File: config.mk
export PLATFORM = ihp-sg13g2
export DESIGN_NAME = rom_fetch_arbiter
export DESIGN_NICKNAME = d
export VERILOG_FILES = /design/src/rtl/rom_fetch_arbiter_pkg.sv /design/src/rtl/rom_fetch_arbiter_rr_pick.sv /design/src/rtl/rom_fetch_arbiter.sv
export SDC_FILE = /design/constraint.sdc
export NUM_CORES = 1
export LEC_CHECK = 0
export ABC_AREA = 1
export CAP_MARGIN = 20
export CORE_ASPECT_RATIO = 0.5
export CORE_MARGIN = 22
export CORE_UTILIZATION = 39
export CTS_BUF_LIST = sg13g2_buf_4
export DETAILED_ROUTE_END_ITERATION = 8
export DONT_BUFFER_PORTS = 1
export GPL_ROUTABILITY_DRIVEN = 0
export PLACE_DENSITY_LB_ADDON = 0.05
export SYNTH_ARGS = -nofsm -noshare
export SYNTH_HDL_FRONTEND = slang
export SYNTH_SLANG_ARGS = --single-unit
File: constraint.sdc
create_clock -name clk -period 1.3 [get_ports clk]
set_clock_uncertainty 0.15 [all_clocks]
set_input_delay 0.13 -clock clk [delete_from_list [all_inputs] [get_ports clk]]
set_output_delay 0.13 -clock clk [all_outputs]
set_load 0.01 [all_outputs]
File: src/rtl/rom_fetch_arbiter_pkg.sv
// Shared constants for the ROM fetch arbiter: default geometry, ROM read latency,
// and the index-width helper used to size requester tags.
package rom_fetch_arbiter_pkg;

  localparam int unsigned NREQ_DEF   = 4;
  localparam int unsigned ADDR_W_DEF = 9;
  localparam int unsigned DATA_W_DEF = 8;
  localparam int unsigned ROM_LAT    = 1;

  // Width of a requester index; never narrower than one bit.
  function automatic int unsigned idx_w(input int unsigned n);
    return (n > 1) ? $clog2(n) : 1;
  endfunction

endpackage

File: src/rtl/rom_fetch_arbiter_rr_pick.sv
// Combinational round-robin pick: first eligible requester after the last winner,
// wrapping modulo NREQ.
module rr_pick
  import rom_fetch_arbiter_pkg::*;
#(
  parameter  int unsigned NREQ  = NREQ_DEF,
  localparam int unsigned IDX_W = idx_w(NREQ)
) (
  input  logic [NREQ-1:0]  elig_i,
  input  logic [IDX_W-1:0] last_i,
  output logic             vld_c,
  output logic [IDX_W-1:0] idx_c
);

  int unsigned cand;

  always_comb begin
    vld_c = 1'b0;
    idx_c = '0;
    cand  = 0;
    for (int unsigned k = 1; k <= NREQ; k++) begin
      cand = (32'(last_i) + k) % NREQ;
      if (!vld_c && elig_i[cand[IDX_W-1:0]]) begin
        vld_c = 1'b1;
        idx_c = cand[IDX_W-1:0];
      end
    end
  end

endmodule

File: src/rtl/rom_fetch_arbiter.sv
// Shared-ROM fetch arbiter: one registered grant per cycle, read data returned two
// cycles after the grant. Define PF_PRIORITY_EN to give requester 0 priority during active video.
module rom_fetch_arbiter
  import rom_fetch_arbiter_pkg::*;
#(
  parameter int unsigned NREQ   = NREQ_DEF,
  parameter int unsigned ADDR_W = ADDR_W_DEF,
  parameter int unsigned DATA_W = DATA_W_DEF
) (
  input  logic                   clk,
  input  logic                   reset,
  input  logic                   display_on,
  input  logic [NREQ-1:0]        req,
  input  logic [NREQ*ADDR_W-1:0] req_addr,
  output logic [NREQ-1:0]        gnt,
  output logic                   rom_en,
  output logic [ADDR_W-1:0]      rom_addr,
  input  logic [DATA_W-1:0]      rom_data,
  output logic [DATA_W-1:0]      rdata,
  output logic [NREQ-1:0]        rvalid
);

  localparam int unsigned IDX_W = idx_w(NREQ);

  logic [NREQ-1:0]   gnt_q, gnt_d;
  logic              rom_en_q, rom_en_d;
  logic [ADDR_W-1:0] rom_addr_q, rom_addr_d;
  logic [IDX_W-1:0]  s0_idx_q, s0_idx_d;
  logic              s1_vld_q, s1_vld_d;
  logic [IDX_W-1:0]  s1_idx_q, s1_idx_d;
  logic [NREQ-1:0]   rvalid_q, rvalid_d;
  logic [DATA_W-1:0] rdata_q, rdata_d;
  logic [IDX_W-1:0]  ptr_q, ptr_d;

  logic [NREQ-1:0]   elig_c;
  logic              rr_vld_c;
  logic [IDX_W-1:0]  rr_idx_c;
  logic              pf_win_c;
  logic              win_c;
  logic [IDX_W-1:0]  win_idx_c;

  // A requester granted this cycle sits out the next arbitration.
  assign elig_c = req & ~gnt_q;

  rr_pick #(.NREQ(NREQ)) u_pick (
    .elig_i (elig_c),
    .last_i (ptr_q),
    .vld_c  (rr_vld_c),
    .idx_c  (rr_idx_c)
  );

`ifdef PF_PRIORITY_EN
  assign pf_win_c = display_on & elig_c[0];
`else
  logic unused_display;
  assign unused_display = display_on;
  assign pf_win_c       = 1'b0;
`endif

  assign win_c     = pf_win_c | rr_vld_c;
  assign win_idx_c = pf_win_c ? '0 : rr_idx_c;

  // Grant stage, ROM-wait stage and return stage each carry a valid plus index tag.
  always_comb begin
    gnt_d      = '0;
    rom_en_d   = win_c;
    rom_addr_d = rom_addr_q;
    s0_idx_d   = s0_idx_q;
    ptr_d      = ptr_q;
    s1_vld_d   = rom_en_q;
    s1_idx_d   = rom_en_q ? s0_idx_q : s1_idx_q;
    rvalid_d   = '0;
    rdata_d    = rdata_q;
    if (win_c) begin
      gnt_d[win_idx_c] = 1'b1;
      rom_addr_d       = req_addr[32'(win_idx_c)*ADDR_W +: ADDR_W];
      s0_idx_d         = win_idx_c;
      // Priority wins by requester 0 leave the rotation untouched.
      if (!pf_win_c) ptr_d = win_idx_c;
    end
    if (s1_vld_q) begin
      rvalid_d[s1_idx_q] = 1'b1;
      rdata_d            = rom_data;
    end
  end

  always_ff @(posedge clk) begin
    if (reset) begin
      gnt_q      <= '0;
      rom_en_q   <= 1'b0;
      rom_addr_q <= '0;
      s0_idx_q   <= '0;
      s1_vld_q   <= 1'b0;
      s1_idx_q   <= '0;
      rvalid_q   <= '0;
      rdata_q    <= '0;
      ptr_q      <= IDX_W'(NREQ - 1);
    end else begin
      gnt_q      <= gnt_d;
      rom_en_q   <= rom_en_d;
      rom_addr_q <= rom_addr_d;
      s0_idx_q   <= s0_idx_d;
      s1_vld_q   <= s1_vld_d;
      s1_idx_q   <= s1_idx_d;
      rvalid_q   <= rvalid_d;
      rdata_q    <= rdata_d;
      ptr_q      <= ptr_d;
    end
  end

  assign gnt      = gnt_q;
  assign rom_en   = rom_en_q;
  assign rom_addr = rom_addr_q;
  assign rdata    = rdata_q;
  assign rvalid   = rvalid_q;

endmodule

# == Word level (Yosys, flattened, before mapping) ==
# Cells that the tools add are included.
# classes
add_sub_neg,4
multipliers,1
order_cmp,8
shift,1
n_mux,20
bitwise_logic,4
n_reduce_logical,10
# ops
op,count
variable part select 36 x 7 -> 9 bit,1
"< comparator 2 x 3 -> 1 bit, second input constant",6
two-way mux 1 bit,10
binary-select mux 1 bit (select 2 bit),4
two-way mux 2 bit,4
"multiplier 2 x 4 -> 6 bit, second input constant",1
logical AND 1 bit,5
"adder 2 x 1 -> 2 bit, second input constant",2
"adder 2 bit, second input constant",2
bitwise AND 4 bit,1
demux 1 bit (select 2 bit),2
">= comparator 2 x 1 -> 1 bit, second input constant",2
inverter 4 bit,1
OR reduction 2 bit,2
zero test 1 bit,3
inverter 1 bit,2
# totals
ff_bits,33
in_bits,51
output_inout_bits,26

# == Depth between registers and ports, before layout ==
# Gate-level depths: netlist of the first run.
# logic_depth
ltp_word,18
depth_mapped,15
mapped_depth_nobuf,14

# == Cells and area by module ==
# From an unflattened synthesis of the first run, not the netlist that was laid out.
# unflattened
hier_cells,241
hier_area_um2,3478.2
# by_module_without_submodules
module,n_inst,cells_each,area_each_um2,seq_area_each_um2
rom_fetch_arbiter,1,193,3008.3,1616.6
rr_pick,1,48,469.9,0.0

# == Worst setup path after synthesis of the first run ==
# No wires, ideal clock.
# synth_path
path_type,register to register
startpoint,register ptr_q[0]
endpoint,register rom_addr_q[2] (netlist: rom_addr[2])
setup_time_ps,121
t_arrival_ps,1145
slack_ps,-117
stages_incl_launch_ff,13
n_path_buf,1
cell_sequence,dfrbpq_1 xor2_1 nand2b_1 nand2_1 nor2_2 nor2b_2 nand2_1 nand2_2 buf_2 nand3_1 nand3_1 nor2b_1 nor2_1
# synth_between
elab_chain_len,15
# synth_lines
element,line_no,text
"start, declared",rom_fetch_arbiter.sv:33,"logic [IDX_W-1:0] ptr_q, ptr_d;"
"start signal, assigned",rom_fetch_arbiter.sv:97,ptr_q <= IDX_W'(NREQ - 1);
"start signal, assigned",rom_fetch_arbiter.sv:107,ptr_q <= ptr_d;
adder 2 x 1 -> 2 bit,rom_fetch_arbiter_rr_pick.sv:22,cand = (32'(last_i) + k) % NREQ;
binary-select mux 1 bit (select 2 bit),rom_fetch_arbiter_rr_pick.sv:23,if (!vld_c && elig_i[cand[IDX_W-1:0]]) begin
two-way mux 1 bit (implied by the code),rom_fetch_arbiter_rr_pick.sv:23,
two-way mux 1 bit,rom_fetch_arbiter_rr_pick.sv:23,
zero test 1 bit,rom_fetch_arbiter_rr_pick.sv:23,
logical AND 1 bit,rom_fetch_arbiter_rr_pick.sv:23,
two-way mux 1 bit,rom_fetch_arbiter_rr_pick.sv:23,
zero test 1 bit,rom_fetch_arbiter_rr_pick.sv:23,
logical AND 1 bit,rom_fetch_arbiter_rr_pick.sv:23,
two-way mux 1 bit,rom_fetch_arbiter_rr_pick.sv:23,
zero test 1 bit,rom_fetch_arbiter_rr_pick.sv:23,
logical AND 1 bit,rom_fetch_arbiter_rr_pick.sv:23,
two-way mux 2 bit,rom_fetch_arbiter_rr_pick.sv:23,
multiplier 2 x 4 -> 6 bit,rom_fetch_arbiter.sv:76,rom_addr_d = req_addr[32'(win_idx_c)*ADDR_W +: ADDR_W];
variable part select 36 x 7 -> 9 bit,rom_fetch_arbiter.sv:76,
"end signal, assigned",rom_fetch_arbiter.sv:101,rom_addr_q <= rom_addr_d;
"end, declared",rom_fetch_arbiter.sv:27,"logic [ADDR_W-1:0] rom_addr_q, rom_addr_d;"
# Parallel ways exist; a longest one is shown, timed or not. The select of a mux whose other input is x is not followed.
# A chain may end at the register's enable or synchronous reset.

# == Worst setup path in the final report of the first run ==
# Same ends and word-level chain as after synthesis.

==> results of run 1 <==
-- Yosys cell counts --
master | n | area share
nand3_1 | 40 | 0.11
dfrbpq_1 | 33 | 0.50
nand2_1 | 26 | 0.058
a21oi_1 | 25 | 0.070
inv_1 | 24 | 0.040
nor2_1 | 16 | 0.036
o21ai_1 | 16 | 0.045
nor2b_1 | 15 | 0.042
nor3_1 | 6 | 0.017
buf_1 | 4 | 0.0089
nand2_2 | 4 | 0.013
nor2_2 | 4 | 0.013
buf_2 | 3 | 0.0084
nor2b_2 | 2 | 0.0078
buf_4 | 1 | 0.0045
buf_8 | 1 | 0.0072
inv_2 | 1 | 0.0022
inv_4 | 1 | 0.0033
nand2b_1 | 1 | 0.0028
nand3b_1 | 1 | 0.0039
nand4_1 | 1 | 0.0033
tiehi | 1 | 0.0022
xor2_1 | 1 | 0.0045
-- tightest hold or removal path: stages --
cell	delay, ns
nand3_1	0.03
nand3_1	0.09
nor2b_2	0.06
nor2_1	0.03
-- sequential cells by signal, indices dropped and copies added (netlist names) --
register	cells
rom_addr	9
rdata	8
s1_idx_q	2
s1_vld_q	1
rvalid	4
ptr_q	2
gnt	4
s0_idx_q	2
rom_en	1
-- cells by family after synthesis --
| family | Yosys count | share of synthesized area |
|---|---|---|
| compound gates | 41 | 0.114 |
| xor+xnor | 1 | 0.00446 |
| buf+inv | 35 | 0.0747 |
| flops | 33 | 0.496 |
| other cells | 1 | 0.00223 |
| simple gates | 116 | 0.308 |
-- through the flow --
step / power (W) / TNS (ns) / area (um^2) / utilization / hold slack [ns]
final: 0.00538 / -3.07 / 4920 / 0.630 / 0.0109
after global routing: 0.00575 / -4.78 / 4920 / 0.630 / 0.00482
after CTS: 0.00499 / -2.31 / 4740 / 0.607 / 0.00359
after detailed placement: 0.00416 / -2.13 / 3860 / 0.494 / 0.0435
after global placement: 0.00414 / -1.81 / 3860 / 0.494 / 0.0409
after floorplan: 0.00333 / -0.334 / 3510 / - / 0.0795
-- area by class of cell --
| class | count | area [um^2] |
|---|---|---|
| Fill cell | 422 | 2890 |
| Timing Repair Buffer | 105 | 1230 |
| Clock inverter | 7 | 38.1 |
| Inverter | 26 | 154 |
| Sequential cell | 33 | 1620 |
| Clock buffer | 9 | 131 |
| Multi-Input combinational cell | 158 | 1510 |
| Tie cell | 33 | 240 |
-- how the worst max path moves through the flow --
| stage | end | start | cells after the start | slack, ns |
|---|---|---|---|---|
| floorplan | rom_addr[6]$_SDFFE_PP0P_ | ptr_q[0]$_SDFFE_PP1P_ | 12 | -0.04 |
| global route | rom_addr[2]$_SDFFE_PP0P_ | ptr_q[0]$_SDFFE_PP1P_ | 13 | -0.41 |
| global placement | rom_addr[6]$_SDFFE_PP0P_ | ptr_q[0]$_SDFFE_PP1P_ | 13 | -0.22 |
| detailed placement | rom_addr[6]$_SDFFE_PP0P_ | ptr_q[0]$_SDFFE_PP1P_ | 13 | -0.25 |
| CTS | rom_addr[6]$_SDFFE_PP0P_ | ptr_q[0]$_SDFFE_PP1P_ | 13 | -0.23 |
| finish | rom_addr[2]$_SDFFE_PP0P_ | ptr_q[0]$_SDFFE_PP1P_ | 13 | -0.31 |
-- power by group through the flow --
| stage | clock network (W) | logic, W | registers [W] |
|---|---|---|---|
| 2_1_floorplan | 0 | 0.00146 | 0.00188 |
| 3_3_place_gp | 0 | 0.00223 | 0.00191 |
| 3_5_place_dp | 0 | 0.00224 | 0.00192 |
| 4_1_cts | 0.000554 | 0.00254 | 0.00190 |
| 5_1_grt | 0.000608 | 0.00322 | 0.00192 |
| 6_report | 0.000536 | 0.00295 | 0.00189 |
-- per-layer routing --
layer | wire length, um | vias up | track usage
Metal5 | 0 | - | 0
Metal4 | 167 | 0 | 0
Metal3 | 3590 | 34 | 0.0940
Metal2 | 4770 | 811 | 0.152
Metal1 | - | 1028 | -
-- cell usage in the layout (no fill, tap or decap), drive strengths merged --
cell / count
a21oi: 25
nand4: 1
nand2b: 1
o21ai: 16
nor2b: 17
inv: 33
nor3: 6
dlygate4sd3: 35
nand3: 40
buf: 79
xor2: 1
nor2: 20
nand2: 30
dfrbpq: 33
nand3b: 1
tiehi: 33
-- timing repair --
| action | 4_1_cts | 5_1_grt |
|---|---|---|
| setup buffers | 13 | 8 |
| resized for setup | 18 | 31 |
| setup endpoints to repair | 16 | 25 |
| hold buffers | 35 | 0 |
| endpoints found under the hold margin | 31 | 0 |
| pin swaps | 4 | 11 |
==> flow_summary.json, run 1 <==
{
  "grt_pass1_wl_um": 12500,
  "ant_nets": 0,
  "dp_hpwl_um": 6260,
  "cp_slowest_cell": "dfrbpq_2",
  "fmax_mhz": 623,
  "hold_violations": 0,
  "numCtsBuffers": 9,
  "grt_max_degree": 11,
  "run_status": "finished, violations left",
  "n_antenna_cell": 0,
  "start_util": 0.417,
  "nWellTaps": 0,
  "final_nets": 417,
  "tightest_slew_ns": 0.204,
  "drv_fanout": 0,
  "cp_cell_sequence": "nand3_1 -> nand3_1 -> nand2_2 -> nand3_1 -> buf_1 -> nand2_2 -> nor2b_2 -> buf_2 -> buf_8 -> nand3_1 -> nand3_1 -> nor2b_1 -> nor2_1",
  "max_stage_delay_ns": 0.25,
  "p_comb_frac": 0.549,
  "drc": 0,
  "syn-instance-count": 227,
  "netlist_area_um2": 3260,
  "grt_usage": 0.0598,
  "path_buf_inv": 3,
  "p_clk_frac": 0.100,
  "worstSetupPathType": "register to register",
  "finalWirelength_um": 8530,
  "worst-r2r-cell-count": 13,
  "cts.clk_slew.worst_paths_ns": 0.05,
  "cp-end-kind": "register",
  "violations": "setup timing",
  "dpl_worst_slack_ns": -0.246,
  "fp.dieW_um": 173,
  "slew_headroom": 0.919,
  "hold_path_depth": 4,
  "crit_fanout": 8,
  "finalSetupViolations": 17,
  "powerDensity_nw_per_um2": 1090,
  "seq_power_share": 0.352,
  "tritoncts": "done",
  "coreArea_um2": 7810,
  "fin_ws_ns": -0.306,
  "cts_root_buf": "buf_4",
  "cts_max_level": 3,
  "row_count": 16,
  "wl_per_cell_um": 23.0,
  "firstDrtPassIters": 4,
  "drive_gt1_frac": 0.199,
  "cts_buffer_depth": 2,
  "rr_startpoint": "ptr_q[0]$_SDFFE_PP1P_",
  "ios": 77,
  "grt_overflow_total": 0,
  "fin_cells": 371,
  "die_h_um": 109,
  "area_growth_pct": 51.1,
  "swShare": 0.347,
  "dieArea_um2": 18800,
  "port_buffers": 0,
  "cp_data_arrival_time_ns": 1.56,
  "cp.required_ns": 1.25,
  "synth_seq_cells": 33,
  "synthDistinctLibCells": 23,
  "p_int_w": 0.00351,
  "vias": 1873,
  "ys_warn_count": 1,
  "drt_iter0_markers": 69,
  "vdd_ir_drop_max_mv": 10.9,
  "synth-seq-area-share": 0.496,
  "period_needed_ns": 1.61,
  "antenna_found_initial": 0,
  "grt_pass1_vias": 1856,
  "rsz0062_at_grt": "true",
  "clock_sinks": 33,
  "hold_start": "req_addr[5]",
  "worstSkewPairLatency_ns": 0.23,
  "rr_endpoint": "rom_addr[2]$_SDFFE_PP0P_",
  "dpl.cell_count": 304,
  "r2r_setup_slack_ns": -0.31,
  "leakage_nw": 212,
  "p_sw_w": 0.00186,
  "avgSynthCellArea_um2": 14.3,
  "crit_top_cell": "nand3_1",
  "path_delay_family": "simple AND/OR/NAND/NOR gates",
  "viasPerCell": 5.05,
  "fin_crit_sh": 1.24,
  "hp-class": "input pin to register",
  "start_kind": "register",
  "slew_viol_final": 0,
  "min_to": "rom_addr[5]$_SDFFE_PP0P_",
  "cap_viol_max_count": 0
}
Power figures use the tool's default switching activity.
==> run 2: changes to the inputs <==
==> constraint.sdc (replaced) <==
create_clock -name clk -period 1.6 [get_ports clk]
set_clock_uncertainty 0.15 [all_clocks]
set_input_delay 0.16 -clock clk [delete_from_list [all_inputs] [get_ports clk]]
set_output_delay 0.16 -clock clk [all_outputs]
set_load 0.01 [all_outputs]
==> run 2 against run 1 <==
Against the previous run:
- the run now ends clean
- routed wire length is 13% lower
- count of clock-buffer cells in the layout stayed put
- highest routed layer unchanged
- sequential share of layout area rose by 7.0 points
- largest power group unchanged
- critical path depth did not move
- combinational power fell by 37%
- die area unchanged
- global-route usage is 0.58 points lower
- largest cell class unchanged
- non-clock buffer count is 66 lower
- core utilization down 11 points
- power decreased by 29%
- critical endpoint is now rom_addr[6]$_SDFFE_PP0P_
- hold slack got worse by 0.0028 ns
- setup slack improved by 0.34 ns
==> flow_summary.json, run 2 (same netlist as run 1, synthesis figures left out) <==
{
  "gr-usage-metal4": 0,
  "row_count": 16,
  "p_sw_w": 0.00130,
  "finalSetupViolations": 0,
  "firstDrtPassIters": 4,
  "worstSkewPairLatency_ns": 0.22,
  "hold_violations": 0,
  "path_delay_family": "simple AND/OR/NAND/NOR gates",
  "finalWirelength_um": 7460,
  "ios": 77,
  "dpl_worst_slack_ns": -0.00919,
  "seq_power_share": 0.403,
  "grt_overflow_total": 0,
  "start_util": 0.417,
  "crit_start": "ptr_q[0]$_SDFFE_PP1P_",
  "final_cell_mix": "nand3_1 (40), tiehi (33), inv_1 (31), dfrbpq_1 (31), a21oi_1 (25)",
  "cp_data_arrival_time_ns": 1.52,
  "worst-r2r-cell-count": 13,
  "grt_max_degree": 11,
  "fin_cells": 305,
  "rsz0062_at_grt": "true",
  "p_total_w": 0.00383,
  "fin_crit_sh": 0.979,
  "cts_buffer_depth": 2,
  "start_kind": "register",
  "p_int_w": 0.00253,
  "r2r_setup_slack_ns": 0.03,
  "max_stage_delay_ns": 0.24,
  "fillerInstances": 463,
  "p_comb_frac": 0.486,
  "cts.clk_slew.worst_paths_ns": 0.04,
  "final_nets": 351,
  "swShare": 0.338,
  "wl_per_cell_um": 24.4,
  "cap_viol_max_count": 0,
  "p_clk_frac": 0.111,
  "fin_tns_setup_ns": 0,
  "vias": 1608,
  "crit_fanout": 7,
  "grt_pass1_wl_um": 11200,
  "use_metal3": 0.0898,
  "cp_cell_sequence": "xor2_1 -> nand2b_1 -> nand2_1 -> nor2_2 -> nor2b_2 -> nand2_1 -> nand2_2 -> buf_8 -> buf_8 -> nand3_1 -> nand3_1 -> nor2b_1 -> nor2_1",
  "top_usage_layer": "Metal2",
  "drive_gt1_frac": 0.121,
  "seq_area_um2": 1620,
  "largest_reg_flops": 9,
  "grt_pass1_vias": 1652,
  "vdd_ir_drop_max_mv": 10.3,
  "crit_cells": 13,
  "area_growth_pct": 24.9,
  "path_buf_inv": 2,
  "tightest_slew_ns": 0.178,
  "numCtsBuffers": 9,
  "dp_hpwl_um": 6110,
  "period_needed_ns": 1.57,
  "grt_usage": 0.0540,
  "fin_ws_ns": 0.0329,
  "leakage_nw": 253,
  "rr_endpoint": "rom_addr[6]$_SDFFE_PP0P_",
  "run_status": "complete, no violations",
  "cp_slowest_cell": "dfrbpq_2",
  "multi_input_area_um2": 1410,
  "cts_root_buf": "buf_4",
  "drc": 0,
  "n_antenna_cell": 0,
  "layout_commonest_cell": "nand3_1",
  "dpl.cell_count": 276,
  "globalRoutemetal2Util": 0.131,
  "cts_max_level": 3,
  "antenna_found_initial": 0,
  "coreArea_um2": 7810,
  "worstSetupPathType": "register to register",
  "endpoint": "rom_addr[6]$_SDFFE_PP0P_",
  "clock_sinks": 33,
  "slew_headroom": 0.929,
  "slew_viol_final": 0,
  "viasPerCell": 5.27,
  "fp.dieW_um": 173,
  "ant_nets": 0,
  "powerDensity_nw_per_um2": 942,
  "die_h_um": 109,
  "rr_startpoint": "ptr_q[0]$_SDFFE_PP1P_",
  "dieArea_um2": 18800,
  "drv_fanout": 0,
  "cp.required_ns": 1.55,
  "drt_iter0_markers": 94,
  "hp-class": "input pin to register",
  "port_buffers": 0,
  "nWellTaps": 0,
  "cp-end-kind": "register",
  "fmax_mhz": 638,
  "tritoncts": "done"
}
==> run 2: area by class of cell <==
class,count,area share
Clock buffer,9,0.0321
Timing Repair Buffer,39,0.119
Tie cell,33,0.0589
Sequential cell,33,0.398
Clock inverter,7,0.00937
Inverter,26,0.0366
Multi-Input combinational cell,158,0.346
==> run 2: worst reg2reg max path, stage delays in order (launching register included) <==
cell and delay (ns):
dfrbpq_2 0.24, xor2_1 0.17, nand2b_1 0.13, nand2_1 0.07, nor2_2 0.06, nor2b_2 0.04, nand2_1 0.05, nand2_2 0.11
buf_8 0.11, buf_8 0.08, nand3_1 0.03, nand3_1 0.10, nor2b_1 0.08, nor2_1 0.04
==> run 2: what timing repair did <==
action	CTS	global route
setup buffers	0	3
pin swaps	0	13
hold buffers	10	0
gates resized for setup	1	12
gates cloned	0	0
hold endpoints to repair	20	0
endpoints found under the setup margin	8	9
==> run 2: routing by layer <==
| layer | part of all wire | wire, um |
|---|---|---|
| Metal2 | 0.54 | 4030 |
| Metal5 | 0 | 0 |
| Metal3 | 0.45 | 3350 |
| Metal4 | 0.010 | 75 |
==> run 2: power groups by stage <==
stage	clock network, W	logic, W	registers (W)
2_1_floorplan	0	0.00114	0.00152
3_3_place_gp	0	0.00158	0.00156
3_5_place_dp	0	0.00161	0.00156
4_1_cts	0.000443	0.00164	0.00155
5_1_grt	0.000478	0.00207	0.00157
6_report	0.000426	0.00186	0.00154
==> run 2: metrics by stage <==
stage,area (um^2),hold WS (ns),util
3_3_place_gp,3640,0.0757,0.466
6_report,4070,0.00809,0.521
4_1_cts,3970,0.000806,0.508
3_5_place_dp,3640,0.0766,0.466
5_1_grt,4070,0.00568,0.521
2_1_floorplan,3490,0.0990,-
==> run 2: how the worst min path moves through the flow <==
stage                                     to  cells past startpoint                     start  slack (ns)
floorplan               rvalid[0]$_SDFF_PP0_                      1  s1_idx_q[1]$_SDFFE_PP0P_         0.1
global placement    s0_idx_q[1]$_SDFFE_PP0P_                      1                     reset        0.08
detailed placement       s1_vld_q$_SDFF_PP0_                      1                     reset        0.08
CTS                 rom_addr[0]$_SDFFE_PP0P_                      4               req_addr[9]      0.0008
global route        rom_addr[1]$_SDFFE_PP0P_                      4              req_addr[28]       0.006
finish              rom_addr[0]$_SDFFE_PP0P_                      4               req_addr[0]       0.008
